[src/rtl/fifo_pkg.sv]
// Shared definitions for the dual-clock FIFO pointer logic. The write side
// uses them now and the read side will reuse them later.
package fifo_pkg;

  // Pointer width for a given address width. The extra MSB tells a full
  // FIFO apart from an empty one when the address bits are equal.
  function automatic int calc_pw(input int addr_width);
    return addr_width + 1;
  endfunction

  // Number of storage slots for a given address width.
  function automatic int calc_depth(input int addr_width);
    return 1 << addr_width;
  endfunction

  // Default pointer type, sized for the standard 32-entry FIFO.
  localparam int PW_DEFAULT = calc_pw(5);

  typedef logic [PW_DEFAULT-1:0] ptr_t;

  // In gray code, a write pointer exactly one lap ahead of the read pointer
  // matches the read pointer with its two MSBs inverted.
  function automatic ptr_t full_cmp_pattern(input ptr_t p);
    return {~p[PW_DEFAULT-1:PW_DEFAULT-2], p[PW_DEFAULT-3:0]};
  endfunction

endpackage

[src/rtl/b2g_converter.sv]
// Binary to gray converter, combinational. Each bit is the XOR of itself
// and the next higher binary bit.
module b2g_converter #(
  parameter int WIDTH = 6
) (
  input  logic [WIDTH-1:0] bin,
  output logic [WIDTH-1:0] gray
);

  assign gray = bin ^ (bin >> 1);

endmodule

[src/rtl/g2b_converter.sv]
// Gray to binary converter, combinational. Each binary bit is the XOR of
// all gray bits from the MSB down to that position. Shared by both FIFO
// sides.
module g2b_converter #(
  parameter int WIDTH = 6
) (
  input  logic [WIDTH-1:0] gray,
  output logic [WIDTH-1:0] bin
);

  assign bin[WIDTH-1] = gray[WIDTH-1];

  for (genvar i = 0; i < WIDTH - 1; i++) begin : g_prefix
    assign bin[i] = ^gray[WIDTH-1:i];
  end

endmodule

[src/rtl/fifo_wr_ptr_full.sv]
// Write-side pointer and flag stage of the dual-clock FIFO. It keeps the
// binary and gray write pointers, synchronises the read pointer into the
// write clock domain, and produces full, almost_full, the fill level and
// the overflow pulse. Full is pessimistic: a remote read takes three edges
// to lower it, so occupancy is never under-reported.
module fifo_wr_ptr_full
  import fifo_pkg::*;
#(
  parameter int ADDR_WIDTH = 5,
  parameter int AF_MARGIN  = 4
) (
  input  logic                          clk,
  input  logic                          rst,
  input  logic                          wr_en,
  input  logic [calc_pw(ADDR_WIDTH)-1:0] rd_gray_ptr,
  output logic [ADDR_WIDTH-1:0]         wr_addr,
  output logic                          wr_accept,
  output logic [calc_pw(ADDR_WIDTH)-1:0] wr_gray_ptr,
  output logic                          full,
  output logic                          almost_full,
  output logic [calc_pw(ADDR_WIDTH)-1:0] wr_level,
  output logic                          wr_overflow
);

  localparam int LPW    = calc_pw(ADDR_WIDTH);
  localparam int LDEPTH = calc_depth(ADDR_WIDTH);

  localparam logic [LPW-1:0] AF_LEVEL = LPW'(LDEPTH - AF_MARGIN);

  logic [LPW-1:0] wr_bin;
  logic [LPW-1:0] wr_bin_next;
  logic [LPW-1:0] wr_gray_next;
  logic [LPW-1:0] rq1;
  logic [LPW-1:0] rq2;
  logic [LPW-1:0] rd_bin_sync;
  logic [LPW-1:0] full_pattern;
  logic [LPW-1:0] level_next;
  logic           full_next;
  logic           almost_full_next;

  // Writes are refused while full, so the RAM and the pointer stay intact.
  assign wr_accept   = wr_en & ~full;
  assign wr_addr     = wr_bin[ADDR_WIDTH-1:0];
  assign wr_bin_next = wr_bin + LPW'(wr_accept);

  b2g_converter #(
    .WIDTH(LPW)
  ) u_b2g (
    .bin (wr_bin_next),
    .gray(wr_gray_next)
  );

  g2b_converter #(
    .WIDTH(LPW)
  ) u_g2b (
    .gray(rq2),
    .bin (rd_bin_sync)
  );

  // The shared helper is sized for the default pointer width; other
  // widths build the same pattern in place.
  if (LPW == PW_DEFAULT) begin : g_pat_pkg
    assign full_pattern = full_cmp_pattern(rq2);
  end else begin : g_pat_local
    assign full_pattern = {~rq2[LPW-1:LPW-2], rq2[LPW-3:0]};
  end

  // Flags are computed from the next pointer so they line up with
  // wr_gray_ptr in the same cycle.
  assign full_next        = (wr_gray_next == full_pattern);
  assign level_next       = wr_bin_next - rd_bin_sync;
  assign almost_full_next = (level_next >= AF_LEVEL);

  // Pointer, synchroniser and flag registers, all reset together.
  // NOTE: non-blocking assignments let rq2 take the old rq1, forming two
  // real flops; blocking here would collapse the synchroniser into one.
  always_ff @(posedge clk) begin
    if (rst) begin
      wr_bin      <= '0;
      wr_gray_ptr <= '0;
      rq1         <= '0;
      rq2         <= '0;
      full        <= 1'b0;
      almost_full <= 1'b0;
      wr_level    <= '0;
      wr_overflow <= 1'b0;
    end else begin
      rq1         <= rd_gray_ptr;
      rq2         <= rq1;
      wr_bin      <= wr_bin_next;
      wr_gray_ptr <= wr_gray_next;
      full        <= full_next;
      almost_full <= almost_full_next;
      wr_level    <= level_next;
      wr_overflow <= wr_en & full;
    end
  end

endmodule

[config.mk]
export PLATFORM = ihp-sg13g2
export DESIGN_NAME = fifo_wr_ptr_full
export DESIGN_NICKNAME = d
export VERILOG_FILES = /design/src/rtl/fifo_pkg.sv /design/src/rtl/b2g_converter.sv /design/src/rtl/g2b_converter.sv /design/src/rtl/fifo_wr_ptr_full.sv
export SDC_FILE = /design/constraint.sdc
export NUM_CORES = 1
export LEC_CHECK = 0
export BUFFER_PORTS_ARGS = -buffer_cell sg13g2_buf_2
export CELL_PAD_IN_SITES_DETAIL_PLACEMENT = 1
export CELL_PAD_IN_SITES_GLOBAL_PLACEMENT = 1
export CORE_UTILIZATION = 37
export CTS_CLUSTER_SIZE = 8
export DETAILED_ROUTE_END_ITERATION = 6
export PLACE_DENSITY = 0.67
export SKIP_CTS_REPAIR_TIMING = 1
export SYNTH_ARGS = -nofsm -noshare
export SYNTH_HDL_FRONTEND = slang
export SYNTH_HIERARCHICAL = 1
export SYNTH_SLANG_ARGS = --single-unit
[constraint.sdc]
create_clock -name clk -period 4.85 [get_ports clk]
set_clock_uncertainty 0.05 [all_clocks]
set_input_delay 0.97 -clock clk [delete_from_list [all_inputs] [get_ports clk]]
set_output_delay 0.97 -clock clk [all_outputs]
set_load 0.03 [all_outputs]
* Word level (Yosys, flattened, before mapping)
Index checks and enable logic that the tools add are counted.
** Cells by class
- Add/sub/neg operators :: 2
- Equal/unequal tests :: 1
- Divide/modulo/power cells :: 0
- Bitwise operators :: 5
- Order comparisons :: 1
- Muxes and demuxes :: 0
- Multipliers :: 0
- Shifts and indexed selects :: 0
- Reduce and logical (&&, ||, !) cells :: 5
** Operator list (count)
- 6-bit by 1-bit adder with 6-bit output :: 1
- 6-bit equality test :: 1
- 6-bit by 5-bit greater-or-equal comparator with 1-bit output, second input constant :: 1
- 6-bit parity :: 1
- 6-bit subtractor :: 1
- 6-bit by 5-bit bitwise XOR with 6-bit output :: 1
- 5-bit parity :: 1
- 4-bit parity :: 1
- 3-bit parity :: 1
- 1-bit bitwise AND :: 2
- 2-bit inverter :: 1
- 2-bit parity :: 1
- 1-bit inverter :: 1
** Word-level totals
- Output and inout port bits :: 21
- Word-level logic and storage cells :: 22
- Bits of input ports :: 9
- Bits in writable memories :: 0
- Bits in registers :: 33
- Bits in latches :: 0
- Bits in read-only memories :: 0
- Memories kept :: 0

* Longest topological paths before layout
Gate-level depths: netlist (run 1).
- Depth after elaboration :: 5
- Gate-level depth with buffers :: 12
- Gate-level depth less buffers :: 11

* Modules after synthesis
Netlist (run 1), hierarchy kept.
** By module, submodules not included
- fifo_wr_ptr_full :: seq. area each 1616.6 um2, area an instance 3157.0 um2, cells each 185, times used 1
- g2b_converter :: seq. area each 0.0 um2, area an instance 108.9 um2, cells each 8, times used 1
- b2g_converter :: seq. area each 0.0 um2, area an instance 79.8 um2, cells each 6, times used 1

* Worst setup path after synthesis (run 1)
No wires, ideal clock.
- Path type :: input to register
- From :: in wr_en
- To :: reg full
- Setup time :: 0.138 ns
- Buffers on the path :: 1
- Data arrival time :: 2.176 ns
- Cell stages on the path :: 8
- Setup slack :: 2.485 ns
- Data required time :: 4.662 ns
- Cell sequence :: nor2b_1 -> buf_4 -> and3_1 -> xnor2_1 -> xor2_1 -> xor2_1 -> or4_1 -> nor4_1
** On the way
- Cells in the longest elaborated chain, start to end :: 4
** RTL lines
- start, declared :: line fifo_wr_ptr_full.sv:14 : input logic wr_en,
- 1-bit bitwise AND :: line fifo_wr_ptr_full.sv:42 : assign wr_accept = wr_en & ~full;
- net wr_accept :: line fifo_wr_ptr_full.sv:17 : output logic wr_accept,
- 6-bit by 1-bit adder with 6-bit output :: line fifo_wr_ptr_full.sv:44 : assign wr_bin_next = wr_bin + LPW'(wr_accept);
- net wr_bin_next[3] :: line fifo_wr_ptr_full.sv:31 : logic [LPW-1:0] wr_bin_next;
- 6-bit by 5-bit bitwise XOR with 6-bit output :: line b2g_converter.sv:10 : assign gray = bin ^ (bin >> 1);
- net wr_gray_next[3] :: line fifo_wr_ptr_full.sv:32 : logic [LPW-1:0] wr_gray_next;
- 6-bit equality test :: line fifo_wr_ptr_full.sv:70 : assign full_next = (wr_gray_next == full_pattern);
- end signal, assigned :: line fifo_wr_ptr_full.sv:92 : full <= full_next;
- end, declared :: line fifo_wr_ptr_full.sv:19 : output logic full,
The timed path passes the listed nets, and every way through them passes these cells.
A chain may end at the register's enable or synchronous reset.

* Worst setup path after layout (run 1)
- From :: in wr_en
- To :: out wr_accept
** On the way
- Cells in the longest elaborated chain, start to end :: 1
** RTL lines (line)
- 1-bit bitwise AND :: fifo_wr_ptr_full.sv:42
- end, declared :: fifo_wr_ptr_full.sv:17
Every way passes these cells.

==> impl_metrics.tcl, run 1 <==
set metrics [dict create \
    drt_iter0_markers 64 \
    hp-class "reg -> reg" \
    htreeDepth 3 \
    post-route-period-util_pct 53.3 \
    final_util_pct 45.8 \
    synth_commonest_cells "dfrbpq_1, nor2b_1, xnor2_1" \
    hold_viol 0 \
    start_kind "input port" \
    cp_slowest_cell "buf_1" \
    synth_cells 199 \
    start_util_pct 39.0 \
    dp_hpwl_mm 4.30 \
    p_sw_share_pct 21.3 \
    nWellTaps 0 \
    overflow 0 \
    finalPower_uw 648 \
    status "complete, no violations" \
    diodes 0 \
    grt_max_degree 9 \
    remaining_drc_errors 0 \
    final.setup.tns_ns 0 \
    synth_area_mm2 0.00335 \
    io_buffers 29 \
    cts.sinks 33 \
    yosys.area.top_type "dfrbpq_1" \
    drv_fanout 0 \
    crit_chain "buf_2, nor2b_1, buf_1, buf_2" \
    io_pins 30 \
    relSlewSlack_pct 85.6 \
    die-height_um 130 \
    power_frac_comb_pct 17.1 \
    cpPeakStageDelay_ns 0.20 \
    ys_ff_latch 33 \
    die-area_mm2 0.0169 \
    coreArea_mm2 0.00858 \
    max_cap_viol_count 0 \
    drv_slew 0 \
    grt_pass1_vias 1472 \
    synth_area_leaders "dfrbpq_1, xnor2_1, nor2b_1" \
    finalSetupViolCount 0 \
    powerDensity_mw_per_mm2 165 \
    synth_top_area_share_pct 48.3 \
    root_buffer "buf_4" \
    clock_latency_ns 0.22 \
    yosysMostFrequentCell "dfrbpq_1" \
    power.switching_uw 138 \
    grt_usage_pct 4.81 \
    wire_per_inst_um 20.1 \
    syn_area_per_cell_um2 16.8 \
    area_delta_synth_final_pct 17.4 \
    avgViaCountPerCell 5.17 \
    critPathRequiredTime_ns 3.83 \
    yosysWarnings 5 \
    rows 24 \
    end_kind "output pin" \
    gp_congestion 0.467 \
    drt_pass1_iterations 4 \
    worst_pin_slew_ns 0.361 \
    p_int_uw 510 \
    worstPathArrival_ns 1.56 \
    drive_above_1_share_pct 15.1 \
    cp_max_fo 8 \
    p_clk_share_pct 21.6 \
    finalCriticalPeriod_ns 2.58 \
    place_inst 255 \
    ant_nets 0 \
    die_x_um 130 \
    grt_setup_unrepaired "false" \
    fmax_ghz 0.387 \
    leakagePower_uw 0.279 \
    synth_ff_type "dfrbpq_1" \
    cts_tree "built" \
    crit_type "in -> out" \
    numCtsBuffers 9 \
    synth.distinct_cells 32 \
    clk_pin_slew_ns 0.04 \
    cts_buffer_depth 2 \
    crit_top_cell "buf_2" \
    fin_cells 271 \
    grt_pass1_wl_mm 9.06 \
    nets 275 \
    antenna_found_initial 0 \
    seqPwrFrac_pct 61.3 \
    max-vdd-ir-drop_mv 1.20 \
    drt-total-wl_mm 5.45 \
    vias 1401 \
    ys_seq_area_share_pct 48.3 \
]
## layer usage
layer,global-route usage (%),routed length (µm),vias to the layer above
Metal1,-,-,787
Metal2,13.0,3190,606
Metal3,7.00,2200,8
Metal4,0,59,0
Metal5,0,0,-
## path summary, 6_finish.rpt
path                                  to               from  depth (start not counted)  slack (ns)
hold reg to reg        rq2[0]$_SDFF_PP0_  rq1[0]$_SDFF_PP0_                          1        0.21
setup / recovery               wr_accept              wr_en                          4        2.27
hold / removal         rq2[0]$_SDFF_PP0_  rq1[0]$_SDFF_PP0_                          1        0.21
setup reg to reg  wr_level[5]$_SDFF_PP0_  rq2[5]$_SDFF_PP0_                         11        2.49
## worst max-delay path, delay by kind of cell
family	cells	cell delay, ns
simple gates	1	0.17
buf+inv	3	0.42
## sequential cells by signal (all words and copies together), names as in the netlist
register / count
rq1: 6
almost_full: 1
wr_level: 6
wr_bin: 6
wr_gray_ptr: 6
full: 1
rq2: 6
wr_overflow: 1
## metrics by stage
step | hold WS (ns) | setup slack (ns) | area [µm²]
after floorplan | 0.196 | 2.49 | 3580
after global routing | 0.221 | 2.21 | 3930
after global placement | 0.198 | 2.25 | 3760
after CTS | 0.214 | 2.27 | 3930
final | 0.210 | 2.27 | 3930
after detailed placement | 0.201 | 2.20 | 3760
## cell type report
class	instances	area (µm²)
tie	33	240
clock buffer	9	131
fill	617	4650
timing repair buffer	38	328
clock inverter	7	38.1
sequential	33	1620
inverter	9	49.0
multi-input combinational	142	1530
## cell usage in the layout (no fill, tap or decap), types with 5 or more instances in the layout
cell      instances
tiehi            33
nand2_1           7
inv_1            16
xnor2_1          18
xor2_1           14
nand2b_1          6
a21oi_1           6
buf_4             9
buf_2            29
nand3_1           5
dfrbpq_1         33
nor2b_1          25
nand4_1           5
o21ai_1           8
nor2_1           14
buf_1             9
## cells by family (layout without fill, tap and decap cells)
group           Yosys count  after routing  synth area share, %
compound gates           21             21                 6.61
xor+xnor                 32             32                 13.9
buf+inv                  23             63                 5.86
flops                    33             33                 48.3
mux                       1              1                0.542
other cells               1             33                0.217
simple gates             88             88                 24.6
## power by group through the flow
stage | clock network, µW | logic (µW) | registers, µW
after floorplan | 0 | 76.2 | 414
after global placement | 0 | 111 | 401
after detailed placement | 0 | 112 | 402
after CTS | 149 | 112 | 397
after global routing | 161 | 124 | 398
final | 140 | 111 | 397
Power figures use the tool's default switching activity.
==> run 2, diff against run 1 <==
Settings changed: PLACE_DENSITY 0.67 to 0.69.
Clock period 4.85 ns to 2.32 ns, I/O delays scaled along.
==> impl_metrics.tcl, run 2 (synthesis gave the netlist of run 1 again) <==
set metrics [dict create \
    vias 1415 \
    drv_slew 0 \
    coreArea_mm2 0.00858 \
    register_area_mm2 0.00162 \
    dp_hpwl_mm 4.73 \
    drv_fanout 0 \
    cp_max_fo 4 \
    root_buffer "buf_4" \
    htreeDepth 3 \
    leakagePower_uw 0.276 \
    clock_latency_ns 0.23 \
    area_delta_synth_final_pct 20.1 \
    cts.sinks 33 \
    grt_pass1_wl_mm 10.2 \
    nets 287 \
    cts_tree "built" \
    multi_input_area_mm2 0.00153 \
    rows 24 \
    wl_metal4_um 86 \
    crit_chain "xor2_1, xor2_1, xnor2_1, nand2b_1, o21ai_1, a221oi_1, nand3b_1, buf_1, a221oi_1, or3_1, xnor2_1, nor2_1" \
    status "complete, no violations" \
    max-vdd-ir-drop_mv 1.63 \
    start_util_pct 39.0 \
    ant_nets 0 \
    cp_slowest_cell "xor2_1" \
    fillers 607 \
    crit_type "reg -> reg" \
    numCtsBuffers 9 \
    finalPower_uw 1380 \
    final_util_pct 46.8 \
    final.setup.tns_ns 0 \
    fmax_ghz 0.472 \
    wire_per_inst_um 21.3 \
    antenna_found_initial 0 \
    drt_pass1_iterations 4 \
    pre_cts_ws_ns 0.0497 \
    hold_viol 0 \
    remaining_drc_errors 0 \
    nWellTaps 0 \
    worst_pin_slew_ns 0.284 \
    grt_max_degree 9 \
    hp-class "reg -> reg" \
    end_kind "flip-flop" \
    finalSetupViolCount 0 \
    drt-total-wl_mm 6.04 \
    finalCriticalPeriod_ns 2.12 \
    clk_pin_slew_ns 0.04 \
    diodes 0 \
    drt-metal2-wl_mm 3.49 \
    die_x_um 130 \
    worstReg2RegStart "rq2[5]$_SDFF_PP0_" \
    gp_congestion 0.466 \
    hold_start "rq1[1]$_SDFF_PP0_" \
    drt_iter0_markers 92 \
    drive_above_1_share_pct 15.2 \
    worstPathArrival_ns 2.18 \
    cpPeakStageDelay_ns 0.24 \
    powerDensity_mw_per_mm2 344 \
    die-area_mm2 0.0169 \
    max_cap_viol_count 0 \
    io_pins 30 \
    grt_usage_pct 5.39 \
    wl_metal3_mm 2.47 \
    final_cell_mix "dfrbpq_1, tiehi, buf_2, nor2b_1, buf_1" \
    post-route-period-util_pct 91.3 \
    setup_slack_ns 0.201 \
    io_buffers 29 \
    overflow 0 \
    die-height_um 130 \
    start_kind "flip-flop" \
    grt_pass1_vias 1597 \
    cts_buffer_depth 2 \
    dr.max_layer_used "Metal4" \
    critPathRequiredTime_ns 2.38 \
    crit_path_start "rq2[5]$_SDFF_PP0_" \
    avgViaCountPerCell 5.00 \
    relSlewSlack_pct 88.7 \
]
[run 2: cell types whose count changed in the layout (fill, tap and decap cells not counted), sizes merged]
cell / change
buf: +12
[run 2: routing by layer]
metal / up-vias / global-route usage [%]
Metal5: - / 0
Metal4: 0 / 0
Metal3: 14 / 7.94
Metal2: 597 / 14.5
Metal1: 804 / -
[run 2: critical path: cells and delay by family (launching register included)]
kind / cells / cell delay, ns
AOI/OAI and AO/OA: 3 / 0.43
xor gates and xnor gates: 4 / 0.70
buffers and inverters: 1 / 0.10
DFF: 1 / 0.23
and+or+nand+nor: 4 / 0.51
[run 2: final cells by class]
cell class | instances | share of cell area (%)
Clock inverter | 7 | 0.948
Inverter | 9 | 1.22
Clock buffer | 9 | 3.25
Sequential cell | 33 | 40.2
Tie cell | 33 | 5.96
Multi-Input combinational cell | 142 | 38.0
Timing Repair Buffer | 50 | 10.4
[run 2: power breakdown]
| part | switching [µW] | internal (µW) | total (µW) |
|---|---|---|---|
| combinational | 148 | 105 | 253 |
| sequential | 9.84 | 821 | 830 |
| clock | 146 | 151 | 297 |
| total | 304 | 1080 | 1380 |
[run 2: path summary, 6_finish.rpt]
check	slack, ns	depth (start not counted)	end
worst min register to register	0.21	1	rq2[1]$_SDFF_PP0_
worst max-delay path	0.20	12	wr_level[5]$_SDFF_PP0_
worst max register to register	0.20	12	wr_level[5]$_SDFF_PP0_
worst min-delay path	0.21	1	rq2[1]$_SDFF_PP0_
[run 2: through the flow]
step	hold WS, ns	area, µm²	cells
2_1_floorplan	0.196	3580	231
3_3_place_gp	0.198	3790	259
3_5_place_dp	0.201	3790	259
4_1_cts	0.206	3960	275
5_1_grt	0.220	4020	283
6_report	0.207	4020	283
==> run 3, diff against run 2 <==
Settings changed: ABC_AREA from default to 1, PLACE_DENSITY 0.69 to 0.71.
==> impl_metrics.tcl, run 3 <==
set metrics [dict create \
    worstPathArrival_ns 1.80 \
    final_cell_mix "dfrbpq_1, tiehi, buf_2, inv_1" \
    synth_cells 172 \
    crit_chain "buf_2, inv_4, nor2_2, nand3_1, nor2_2, xnor2_1, inv_1, xor2_1, xor2_1, a221oi_1, nand4_1, nor4_1" \
    grt_max_degree 9 \
    max-vdd-ir-drop_mv 2.65 \
    nWellTaps 0 \
    die-height_um 123 \
    clock_latency_ns 0.22 \
    drt_pass1_iterations 4 \
    hp-class "reg -> reg" \
    cts_buffer_depth 2 \
    cpPeakStageDelay_ns 0.16 \
    start_util_pct 39.4 \
    synth.distinct_cells 28 \
    hold_viol 0 \
    ys_seq_area_share_pct 56.2 \
    overflow 0 \
    diodes 0 \
    cp_slowest_cell "nand3_1" \
    synth_top_area_share_pct 56.2 \
    final.setup.tns_ns 0 \
    nets 246 \
    worst_pin_slew_ns 0.270 \
    synth_ff_type "dfrbpq_1" \
    start_kind "input port" \
    finalCriticalPeriod_ns 1.77 \
    die_x_um 123 \
    ant_nets 0 \
    area_delta_synth_final_pct 21.1 \
    wl_metal4_um 36 \
    critPathRequiredTime_ns 2.35 \
    max_cap_viol_count 0 \
    wl_metal3_mm 1.76 \
    fmax_ghz 0.566 \
    leakagePower_uw 0.228 \
    status "complete, no violations" \
    drv_slew 0 \
    io_pins 30 \
    coreArea_mm2 0.00730 \
    synth_commonest_cells "dfrbpq_1, inv_1, nand2_1, nor2b_1, nor2_1" \
    yosysMostFrequentCell "dfrbpq_1" \
    cts_tree "built" \
    synth_area_mm2 0.00288 \
    dr.max_layer_used "Metal4" \
    yosysWarnings 5 \
    seqPwrFrac_pct 65.5 \
    drv_fanout 0 \
    power_frac_comb_pct 11.4 \
    rows 22 \
    cts.sinks 33 \
    die-area_mm2 0.0152 \
    post-route-period-util_pct 76.2 \
    antenna_found_initial 0 \
    finalSetupViolCount 0 \
    syn_area_per_cell_um2 16.7 \
    grt_pass1_wl_mm 7.39 \
    gp_congestion 0.473 \
    relSlewSlack_pct 89.2 \
    drt-total-wl_mm 4.55 \
    p_clk_share_pct 23.1 \
    wire_per_inst_um 18.8 \
    cp_max_fo 3 \
    vias 1109 \
    avgViaCountPerCell 4.58 \
    ys_ff_latch 33 \
    powerDensity_mw_per_mm2 359 \
    clk_pin_slew_ns 0.04 \
    grt_usage_pct 4.57 \
    p_sw_share_pct 18.7 \
    p_int_uw 1020 \
    htreeDepth 3 \
    yosys.area.top_type "dfrbpq_1" \
    end_kind "flip-flop" \
    grt_setup_unrepaired "false" \
    grt_pass1_vias 1182 \
    synth_area_leaders "dfrbpq_1, nor2b_1, xor2_1" \
    power.switching_uw 234 \
    drt_iter0_markers 55 \
    finalPower_uw 1250 \
    root_buffer "buf_4" \
    crit_type "in -> reg" \
    drive_above_1_share_pct 22.3 \
    dp_hpwl_mm 3.70 \
    remaining_drc_errors 0 \
    io_buffers 29 \
    numCtsBuffers 9 \
    drt-metal2-wl_mm 2.75 \
]
## run 3: cell count changes in the layout (fill, tap and decap cells not counted), sizes merged, moves of 5 or more
| cell | before | now |
|---|---|---|
| buf | 59 | 41 |
| nand3 | 5 | 11 |
| nor2b | 25 | 17 |
| o21ai | 8 | 3 |
| xnor2 | 18 | 6 |
| or2 | 5 | 0 |
| inv | 16 | 30 |
| nand2 | 7 | 24 |
## run 3: power by group through the flow
stage / sequential, µW / combinational, µW / clock, µW
after global routing: 821 / 160 / 330
final: 819 / 143 / 289
after CTS: 820 / 145 / 305
after floorplan: 847 / 84.6 / 0
after detailed placement: 828 / 145 / 0
after global placement: 827 / 143 / 0
## run 3: final timing paths
| kind | startpoint | endpoint | slack, ns | cells after the start |
|---|---|---|---|---|
| hold / removal | rq1[2]$_SDFF_PP0_ | rq2[2]$_SDFF_PP0_ | 0.21 | 1 |
| setup / recovery | wr_en | full$_SDFF_PP0_ | 0.55 | 12 |
| hold reg to reg | rq1[2]$_SDFF_PP0_ | rq2[2]$_SDFF_PP0_ | 0.21 | 1 |
| setup reg to reg | rq2[5]$_SDFF_PP0_ | almost_full$_SDFF_PP0_ | 0.57 | 17 |
## run 3: metal layers
layer   GRT usage [%]  vias up
Metal4              0        0
Metal1              -      650
Metal2           12.7      451
Metal3           6.42        8
Metal5              0        -
## run 3: critical path: cells and delay by family
| kind | cells | cell delay, ns |
|---|---|---|
| AO/OA/AOI/OAI | 1 | 0.10 |
| AND/OR/NAND/NOR | 5 | 0.57 |
| XOR/XNOR | 3 | 0.43 |
| buffers and inverters | 3 | 0.23 |
## run 3: cell families (layout without fill, tap and decap cells)
logic type             after synthesis  count (layout)  synth area share, %
XOR/XNOR                            16              16                 8.08
AO/OA/AOI/OAI                        9               9                 3.34
flip-flops                          33              33                 56.2
other                                1              33                0.252
buffers and inverters               33              71                 7.44
AND/OR/NAND/NOR                     80              80                 24.7
## run 3: final cells by class
type | count | area, µm²
Clock buffer | 9 | 131
Clock inverter | 7 | 38.1
Fill cell | 536 | 3820
Inverter | 23 | 134
Multi-Input combinational cell | 105 | 1040
Sequential cell | 33 | 1620
Tie cell | 33 | 240
Timing Repair Buffer | 32 | 285
## run 3: metrics by stage
step | worst slack (ns) | instances | utilization [%] | area (µm²) | hold WS, ns
after floorplan | 0.494 | 204 | - | 3110 | 0.196
after detailed placement | 0.304 | 226 | 45.4 | 3310 | 0.200
after global placement | 0.415 | 226 | 45.4 | 3310 | 0.198
after global routing | 0.297 | 242 | 47.7 | 3480 | 0.214
final | 0.553 | 242 | 47.7 | 3480 | 0.208
after CTS | 0.529 | 242 | 47.7 | 3480 | 0.209
